<file path="config.mk">
export PLATFORM = asap7
export DESIGN_NAME = reg_load_arbiter
export DESIGN_NICKNAME = d
export VERILOG_FILES = /design/src/rtl/reg_load_arbiter.sv
export SDC_FILE = /design/constraint.sdc
export NUM_CORES = 1
export LEC_CHECK = 0
export CAP_MARGIN = 20
export CORE_UTILIZATION = 64
export CORNER = TC
export DETAILED_ROUTE_END_ITERATION = 16
export DONT_BUFFER_PORTS = 1
export GPL_TIMING_DRIVEN = 1
export PLACE_DENSITY = 0.82
export SYNTH_ARGS = -nofsm -noshare
export SYNTH_HDL_FRONTEND = slang
export SYNTH_SLANG_ARGS = --single-unit
</file>
<file path="constraint.sdc">
# times in ps, capacitances in fF
create_clock -name clk -period 340 [get_ports clk]
set_input_delay 51 -clock clk [delete_from_list [all_inputs] [get_ports clk]]
set_output_delay 51 -clock clk [all_outputs]
set_load 1 [all_outputs]
</file>
<file path="src/rtl/reg_load_arbiter.sv">
// Round-robin arbiter sharing one load-enabled register between NREQ requesters.
// Latency: ld/ack rise 1 cycle after req is sampled in IDLE; at most one write every 2 cycles.
// Backpressure: requesters hold req/wdata until ack; losers simply wait for their turn.
module reg_load_arbiter #(
    parameter int NREQ  = 4,
    parameter int WIDTH = 18
) (
    input  logic                  clk,
    input  logic                  rst,
    input  logic [NREQ-1:0]       req,
    input  logic [NREQ*WIDTH-1:0] wdata,
    output logic [NREQ-1:0]       ack,
    output logic                  ld,
    output logic [WIDTH-1:0]      data_in,
    output logic [1:0]            grant_id,
    output logic                  busy,
    output logic [15:0]           wr_count
);

    typedef enum logic {IDLE, LOAD} state_t;

    state_t            state, state_nxt;
    logic [1:0]        rr_ptr, rr_ptr_nxt;
    logic [1:0]        winner, idx;
    logic              found;
    logic [NREQ-1:0]   ack_nxt;
    logic              ld_nxt, busy_nxt;
    logic [WIDTH-1:0]  data_nxt;
    logic [1:0]        grant_nxt;
    logic [15:0]       count_nxt;

    // First requester at or after rr_ptr, wrapping modulo NREQ.
    always_comb begin
        winner = 2'd0;
        found  = 1'b0;
        idx    = 2'd0;
        for (int k = 0; k < NREQ; k++) begin
            idx = rr_ptr + 2'(k);
            if (!found && req[idx]) begin
                found  = 1'b1;
                winner = idx;
            end
        end
    end

    always_comb begin
        state_nxt  = state;
        ld_nxt     = 1'b0;
        ack_nxt    = '0;
        busy_nxt   = 1'b0;
        data_nxt   = data_in;
        grant_nxt  = grant_id;
        rr_ptr_nxt = rr_ptr;
        count_nxt  = wr_count;
        case (state)
            IDLE: begin
                if (found) begin
                    state_nxt = LOAD;
                    ld_nxt    = 1'b1;
                    busy_nxt  = 1'b1;
                    ack_nxt   = {{(NREQ-1){1'b0}}, 1'b1} << winner;
                    data_nxt  = wdata[int'(winner)*WIDTH +: WIDTH];
                    grant_nxt = winner;
                end
            end
            LOAD: begin
                state_nxt  = IDLE;
                rr_ptr_nxt = grant_id + 2'd1;
                count_nxt  = wr_count + 16'd1;
            end
            default: state_nxt = IDLE;
        endcase
    end

    // Every output is a flop; a write caught in LOAD by reset is simply dropped.
    always_ff @(posedge clk) begin
        if (!rst) begin
            state    <= IDLE;
            rr_ptr   <= 2'd0;
            ld       <= 1'b0;
            ack      <= '0;
            busy     <= 1'b0;
            data_in  <= '0;
            grant_id <= 2'd0;
            wr_count <= 16'd0;
        end else begin
            state    <= state_nxt;
            rr_ptr   <= rr_ptr_nxt;
            ld       <= ld_nxt;
            ack      <= ack_nxt;
            busy     <= busy_nxt;
            data_in  <= data_nxt;
            grant_id <= grant_nxt;
            wr_count <= count_nxt;
        end
    end

endmodule

</file>
==> results of run 1 <==
repair_timing:
item                                    in CTS  in global routing
endpoints found under the hold margin       17                  0
endpoints found under the setup margin       0                  0
hold buffers                                 1                  0
critical path: stages, from the launching register on:
cell and delay (ps):
DFFHQNx1 71, OR5x1 69, OR4x1 60, OR4x1 55, OAI21x1 16, AND3x2 29
cells in the final DEF (no fill, tap or decap), types with 2 or more instances in the layout:
master	count
AO221x1	19
OR3x1	5
DFFHQNx1	43
XNOR2x2	2
AND3x1	34
BUFx24	2
AO21x1	23
OR2x2	5
BUFx3	11
NAND2x1	13
XOR2x2	2
AND2x2	27
BUFx2	6
OA211x2	42
OR5x1	2
AO22x1	18
INVx1	47
OA31x2	36
OR4x1	5
OAI21x1	4
flip-flops by register name, summed over array words and instances (netlist names):
name / cells
wr_count: 16
rr_ptr: 2
ack: 4
data_in: 18
busy: 1
grant_id: 2
power by group through the flow:
stage	Sequential (mW)	Clock, mW	Combinational, mW
4_1_cts	0.173	0.130	0.108
5_1_grt	0.174	0.134	0.113
6_report	0.173	0.130	0.108
3_3_place_gp	0.180	0	0.106
3_5_place_dp	0.180	0	0.107
2_1_floorplan	0.178	0	0.106
cell families after synthesis:
kind of cell	share of synthesized area
compound gates	0.437
simple gates	0.176
buf+inv	0.103
flops	0.266
xor+xnor	0.0173
metrics by stage:
| stage | cell area [um2] | instances | power, mW | utilization | setup WS, ps |
|---|---|---|---|---|---|
| after CTS | 48.5 | 414 | 0.411 | 0.679 | 25.9 |
| after global placement | 47.1 | 405 | 0.286 | 0.659 | 38.2 |
| after global routing | 48.5 | 414 | 0.422 | 0.679 | 15.0 |
| after detailed placement | 47.1 | 405 | 0.287 | 0.659 | 31.2 |
| final | 48.5 | 414 | 0.412 | 0.679 | 24.3 |
| after floorplan | 47.1 | 369 | 0.284 | - | 41.0 |
cell type report:
| class | count | area (um2) |
|---|---|---|
| Clock inverter | 1 | 0.117 |
| Sequential cell | 43 | 12.5 |
| Timing Repair Buffer | 12 | 1.04 |
| Tap cell | 62 | 1.81 |
| Fill cell | 358 | 22.9 |
| Inverter | 47 | 2.06 |
| Multi-Input combinational cell | 242 | 29.7 |
| Clock buffer | 7 | 1.24 |
per-layer routing:
metal  up-vias  wire length [um]  global-route usage
M4          79               144              0.0497
M1        1318                 -                   -
M5           0               100              0.0634
M6           0                 0                   0
M3         254               423               0.197
M2        1790               326               0.211
M7           -                 0                   0
final timing paths:
kind	to	slack [ps]	depth (start not counted)
worst max-delay path	wr_count[14]$_SDFFE_PN0P_	24	5
worst min-delay path	rr_ptr[0]$_SDFFE_PN0P_	3	1
worst max register to register	wr_count[14]$_SDFFE_PN0P_	24	5
worst min register to register	wr_count[14]$_SDFFE_PN0P_	68	2
==> metrics, run 1 <==
normalized max-slew margin=0.541; Startpoint Class=flop; syn_nets=447; Via Count=3441; Yosys top cell area share=0.266; clk sinks=43; Leakage=38.2 nW; largest net degree at the start of global routing=23; first-pass GRT wire length=1.52 mm; dpl hpwl=773 um; Die ar.=112 um2; Die X=10.6 um; Max Freq=3.17 GHz; n_diodes=0; Clock Power Share=0.317; PwrDens=8490 nW/um2; CTS resizes=0; internal power=0.296 mW; Routed Antenna Nets=0; core area=71.4 um2; CTS Buf Count=5; final hold vios=0; Sequential Power Share=0.421; fin crit share=0.928; top-count cell post-synth=INVx1; Worst Hold Class=in -> reg; Ports=120; routability congestion estimate=0.552; setup TNS=0 ps; grt total ovfl=0; run status=finished, final reports clean; worst-skew pair later-pin latency=58 ps; ys async rst share=0; Yosys warning count=1; vias in the first global route=3205; arrival time at the worst endpoint=360 ps; list of most frequent post-synthesis cells=INVx1 (47), DFFHQNx1 (43), OA211x2 (42); drt pass-1 iters=4; Most used DFF post-synth=DFFHQNx1; H-Tree Level Count=2; DR WL/cell=2.40 um; fraction of final layout cells with drive strength greater than 1=0.386; post-CTS setup buffers=0; Tmin final=316 ps; post-synthesis sequential area ratio=0.266; vias per cell=8.31; deepest clock path buffer count=2; Final Routed Wirelength=994 um; DRT iter0 DRCs=112; Setup Skew=7.06 ps; Post-Syn Area=47.1 um2; Least-Margin Pin Slew=147 ps; worst hold start=rst; Max Slew Vio Count=0; Switching Share=0.282; Netlist cell types=25; Initial Utilization=0.659; Die H=10.6 um; crit path from=wr_count[2]$_SDFFE_PN0P_; worst hold slack=3.31 ps; Seq cells post-synth=43; CP required=384 ps; final setup fails=0; post-synth top area cell=DFFHQNx1; gr usage total=0.106; RSZ-0062 raised after global routing=no; worst-case vdd ir drop=3.09 mV; DRC=0; critical path capture point type=flop; P&R area growth vs syn=2.97%; row count=31; fin nets=429; worst-path maximum fanout=6; cell count after synthesis=369; Comb power frac=0.262; Max-Cap Viols=0; TritonCTS clock tree=built; Psw=0.116 mW; R2R Path Start=wr_count[2]$_SDFFE_PN0P_; Root Driver=BUFx2; Clk pin slew, worst setup/hold paths=47 ps; Synth area leaders=DFFHQNx1 (27%), OA31x2 (17%), OA211x2 (10%); critical path class=reg -> reg; syn avg cell area=0.128 um2; count of buffers from port buffering=0
Note: power is estimated with default switching activity, not from simulation.
==> run 2: changes to the inputs <==
- PLACE_DENSITY: 0.82 -> 0.8
==> run 2 against run 1 <==
Wire length is 2.6% lower. Via count increased by 1.2%. Die area unchanged. Critical path depth did not move. Worst setup slack improved by 14 ps. Flip-flop and latch count unchanged. Maximum frequency rose by 4.7%. Critical endpoint is now data_in[15]$_SDFFE_PN0P_.
==> metrics, run 2 (synthesized netlist as in run 1, its figures left out) <==
M2 wire length=335 um (+2.8%); Die H=10.6 um (unchanged); Via Count=3481 (+1.2%); M3 WL=398 um (-5.9%); fraction of final layout cells with drive strength greater than 1=0.388 (+0.00174); worst-path maximum fanout=21 (+15); Root Driver=BUFx2; CP required=382 ps (-2 ps); H-Tree Level Count=2 (unchanged); Startpoint Class=flop; deepest clock path buffer count=2 (unchanged); Worst Reg-to-Reg Cells=5 (unchanged); Tmin final=302 ps (-14.2 ps); Routed Antenna Nets=0 (unchanged); Worst Hold End=rr_ptr[0]$_SDFFE_PN0P_; DRC=0 (unchanged); critical path class=reg -> reg; commonest non-fill, non-tap cells in the layout=INVx1 (47), DFFHQNx1 (43), OA211x2 (42); RSZ-0062 raised after global routing=no; critical path capture point type=flop; fin nets=430 (+0.23%); max reg flops=18 (unchanged); drt pass-1 iters=4 (unchanged); final setup fails=0 (unchanged); normalized max-slew margin=0.568 (+0.0277); DR WL/cell=2.33 um (-2.9%); row count=31 (unchanged); P&R area growth vs syn=2.57%; PwrDens=8070 nW/um2 (-4.9%); largest net degree at the start of global routing=23 (unchanged); Top cell by count, worst path=AO221x1; Clk pin slew, worst setup/hold paths=41 ps (-6 ps); Final Routed Wirelength=968 um (-2.6%); dpl hpwl=749 um (-3.1%); final hold vios=0 (unchanged); worst hold start=rst; placed cell count=406 (+0.25%); vias in the first global route=3085 (-3.7%); CP peak stage delay=80 ps (+8 ps); Max Freq=3.32 GHz (+4.7%); Max-Cap Viols=0 (unchanged); Placed Area=47.2 um2 (+0.19%); Max Slew Vio Count=0 (unchanged); grt total ovfl=0 (unchanged); Leakage=37.9 nW (-0.75%); Slowest-stage cell, CP=DFFHQNx1; Initial Utilization=0.659 (unchanged); worst-case vdd ir drop=2.37 mV (-23%); final instance area=48.3 um2 (-0.39%); critical-path cell list=INVx1 -> AND3x1 -> AO221x1 -> AO22x1 -> AO221x1; Ports=120 (unchanged); total power=0.390 mW (-5.2%); largest registers=data_in: 18 flops, wr_count: 16 flops, ack: 4 flops; clk sinks=43 (unchanged); Die X=10.6 um (unchanged); Most flops, register=data_in; CTS Buf Count=5 (unchanged); worst-skew pair later-pin latency=55 ps (-2 ps); first-pass GRT wire length=1.47 mm (-2.9%); run status=finished, final reports clean; most common cell after layout, fill and taps aside=INVx1; TritonCTS clock tree=built; gr usage total=0.102 (-0.00407); core area=71.4 um2 (unchanged); Setup Skew=5.90 ps (-1.16 ps); n_diodes=0 (unchanged); R2R setup slack=38 ps (+14 ps); WHS Path Cells=1 (unchanged); worst r2r dst=data_in[15]$_SDFFE_PN0P_; Least-Margin Pin Slew=138 ps (-8.87 ps); DRT iter0 DRCs=145 (+29%); Non-Filler Instances=415 (+0.24%); Worst Hold Class=in -> reg; vias per cell=8.39 (+0.92%); worst hold slack=6.21 ps (+2.90 ps); fin crit share=0.887 (-0.0416); Die ar.=112 um2 (unchanged); count of buffers from port buffering=0 (unchanged); setup TNS=0 ps (unchanged); routability congestion estimate=0.529 (-4.0%); R2R Path Start=rr_ptr[1]$_SDFFE_PN0P_; M4 wire length=171 um (+19%); arrival time at the worst endpoint=343 ps (-17 ps)
[run 2: cell count changes in the layout (fill, tap and decap cells not counted)]
cell / previous run / this run
BUFx3: 11 / 12
INVx6: 1 / 0
BUFx24: 2 / 1
BUFx2: 6 / 7
BUFx10: 0 / 1
[run 2: worst max-delay path, delay by kind of cell, from the launching register on]
kind                   cells  cell delay [ps]
AND/OR/NAND/NOR            1               32
flip-flops                 1               80
AO/OA/AOI/OAI              3              142
buffers and inverters      1               29
[run 2: per-stage QoR]
step | setup slack (ps) | utilization
detailed placement | 47.5 | 0.660
global placement | 52.2 | 0.660
global route | 25.6 | 0.676
CTS | 40.4 | 0.676
finish | 38.5 | 0.676
floorplan | 41.0 | -
[run 2: worst max path at each step]
stage | start | end
after floorplan | busy$_SDFF_PP0_ | wr_count[14]$_SDFFE_PN0P_
after global placement | rr_ptr[1]$_SDFFE_PN0P_ | data_in[10]$_SDFFE_PN0P_
after detailed placement | rr_ptr[1]$_SDFFE_PN0P_ | data_in[16]$_SDFFE_PN0P_
after CTS | rr_ptr[1]$_SDFFE_PN0P_ | data_in[16]$_SDFFE_PN0P_
after global routing | rr_ptr[1]$_SDFFE_PN0P_ | data_in[15]$_SDFFE_PN0P_
final | rr_ptr[1]$_SDFFE_PN0P_ | data_in[15]$_SDFFE_PN0P_
[run 2: final cells by class]
| class | instances | area (um2) |
|---|---|---|
| inverter | 47 | 2.06 |
| sequential | 43 | 12.5 |
| tap | 62 | 1.81 |
| fill | 372 | 23.1 |
| multi-input combinational | 242 | 29.7 |
| clock buffer | 8 | 1.08 |
| timing repair buffer | 13 | 1.12 |
[run 2: where the power goes]
group	total (mW)	switching [mW]	leakage, nW	internal (mW)
Clock	0.109	0.0494	1.43	0.0592
Sequential	0.173	0.00571	9.59	0.167
Combinational	0.108	0.0553	26.8	0.0528
Total	0.390	0.110	37.9	0.280
[run 2: metal layers]
layer  GRT usage  share of wire
M4        0.0551           0.18
M5        0.0365          0.063
M7             0              0
M6             0              0
M3         0.177           0.41
M2         0.232           0.35
[run 2: timing repair]
| item | 4_1_cts | 5_1_grt |
|---|---|---|
| resized for setup | 0 | 0 |
| setup endpoints to repair | 0 | 0 |
| hold endpoints to repair | 17 | 0 |
| setup buffers | 0 | 0 |
| hold buffers | 1 | 0 |
==> run 3: changes to the inputs <==
- CORE_UTILIZATION: 64 -> 30
- PLACE_DENSITY: 0.8 -> 0.44
==> run 3 against run 2 <==
Final area is 1.7% higher. Total power decreased by 3.3%. Register-to-register slack worse by 10 ps. Flip-flop and latch count unchanged. Critical path type unchanged.
==> metrics, run 3 (synthesized netlist as in run 1, its figures left out) <==
Worst Hold Class=in -> reg; dpl hpwl=925 um (+23%); Top cell by count, worst path=AO221x1; P&R area growth vs syn=4.30%; worst-case vdd ir drop=1.55 mV (-35%); max reg flops=18 (unchanged); largest net degree at the start of global routing=23 (unchanged); Die H=14.5 um (+37%); critical path capture point type=flop; Initial Utilization=0.304 (-0.355); CTS resizes=0 (unchanged); PwrDens=7680 nW/um2 (-4.9%); Max Freq=3.21 GHz (-3.3%); Leakage=37.7 nW (-0.49%); Least-Margin Pin Slew=135 ps (-3.22 ps); first-pass GRT wire length=1.74 mm (+18%); critical-path cell list=INVx1 -> AND3x1 -> AO221x1 -> AO22x1 -> AO221x1; Clk pin slew, worst setup/hold paths=26 ps (-15 ps); routability congestion estimate=0.569 (+7.5%); Max Slew Vio Count=0 (unchanged); CP peak stage delay=82 ps (+3 ps); Setup Skew=4.26 ps (-1.64 ps); worst-skew pair later-pin latency=57 ps (+2 ps); normalized max-slew margin=0.578 (+0.0101); Most flops, register=data_in; H-Tree Level Count=2 (unchanged); arrival time at the worst endpoint=358 ps (+14 ps); setup TNS=0 ps (unchanged); final hold vios=0 (unchanged); run status=finished, final reports clean; clk sinks=43 (unchanged); placed cell count=437 (+7.6%); final setup fails=0 (unchanged); gr usage total=0.0665 (-0.0351); fraction of final layout cells with drive strength greater than 1=0.392 (+0.00345); # fillers=749 (+100%); RSZ-0062 raised after global routing=no; Ports=120 (unchanged); cell family with the largest share of critical-path delay=compound AO/OA/AOI/OAI gates; buffers plus inverters on the worst setup path=1 (unchanged); drt pass-1 iters=4 (unchanged); largest registers=data_in: 18 flops, wr_count: 16 flops, ack: 4 flops; vias in the first global route=3079 (-0.19%); n_diodes=0 (unchanged); Final WS setup=28.0 ps (-10.4 ps); DR WL/cell=2.66 um (+14%); row count=46 (+48%); worst-path maximum fanout=21 (unchanged); Max-Cap Viols=0 (unchanged); Via Count=3430 (-1.5%); count of buffers from port buffering=0 (unchanged); grt total ovfl=0 (unchanged); Routed Antenna Nets=0 (unchanged); total power=0.377 mW (-3.3%); TritonCTS clock tree=built; DRC=0 (unchanged); commonest non-fill, non-tap cells in the layout=INVx1 (47), DFFHQNx1 (43), OA211x2 (42); fin crit share=0.918 (+0.0307); Root Driver=BUFx4; Die ar.=211 um2 (+89%); Tmin final=312 ps (+10.4 ps); DP Worst Slack=30.4 ps (-17.1 ps); Slowest-stage cell, CP=DFFHQNx1; Final Routed Wirelength=1.19 mm (+23%); critical path class=reg -> reg; DRT iter0 DRCs=134 (-7.6%); most common cell after layout, fill and taps aside=INVx1; fin nets=432 (+0.47%); CTS Buf Count=5 (unchanged); CP required=386 ps (+4 ps); Die X=14.5 um (+37%); Startpoint Class=flop; vias per cell=7.67 (-8.5%); core area=155 um2 (+120%); deepest clock path buffer count=2 (unchanged); Layout Utilization=0.317 (-0.359); Non-Filler Instances=447 (+7.7%)
-- run 3: cell count changes in the layout (fill, tap and decap cells not counted), sizes merged --
cell | before | now
BUF | 21 | 23
-- run 3: timing repair --
item	in CTS	in global routing
endpoints found under the setup margin	0	0
setup buffers	0	0
endpoints found under the hold margin	16	0
hold buffers	2	0
-- run 3: per-layer routing --
layer / global-route usage / wire length [um]
M2: 0.141 / 447
M4: 0.0276 / 125
M6: 0 / 0
M7: 0 / 0
M3: 0.119 / 497
M5: 0.0415 / 120
-- run 3: cell type report --
class                      instances  area [um2]  area share
clock buffer                       8       0.860      0.0175
inverter                          47        2.06      0.0419
multi-input combinational        242        29.7       0.605
sequential                        43        12.5       0.255
tap                               92        2.68      0.0546
timing repair buffer              15        1.28      0.0261
-- run 3: worst paths after layout --
path                                 start                  endpoint  slack [ps]  cells after the start
setup / recovery    rr_ptr[1]$_SDFFE_PN0P_   data_in[9]$_SDFFE_PN0P_          28                      5
hold / removal                         rst    rr_ptr[0]$_SDFFE_PN0P_          10                      1
setup reg to reg    rr_ptr[1]$_SDFFE_PN0P_   data_in[9]$_SDFFE_PN0P_          28                      5
hold reg to reg   wr_count[3]$_SDFFE_PN0P_  wr_count[3]$_SDFFE_PN0P_          70                      2
-- run 3: metrics by stage --
step	instance area, um2	hold slack (ps)
after floorplan	47.1	66.9
after global placement	48.1	54.6
after detailed placement	48.1	54.8
after CTS	49.1	8.13
after global routing	49.1	6.05
final	49.1	9.57
-- run 3: worst reg2reg max path, delay by kind of cell (launching register included) --
family | cells | stage delay, ps
AND/OR/NAND/NOR | 1 | 34
AO/OA/AOI/OAI | 3 | 151
buffers and inverters | 1 | 33
flip-flops | 1 | 82
-- run 3: where the power goes --
part / internal, mW / switching (mW) / leakage (nW)
Sequential: 0.168 / 0.00537 / 9.59
Clock: 0.0447 / 0.0479 / 1.04
Combinational: 0.0534 / 0.0576 / 27.1
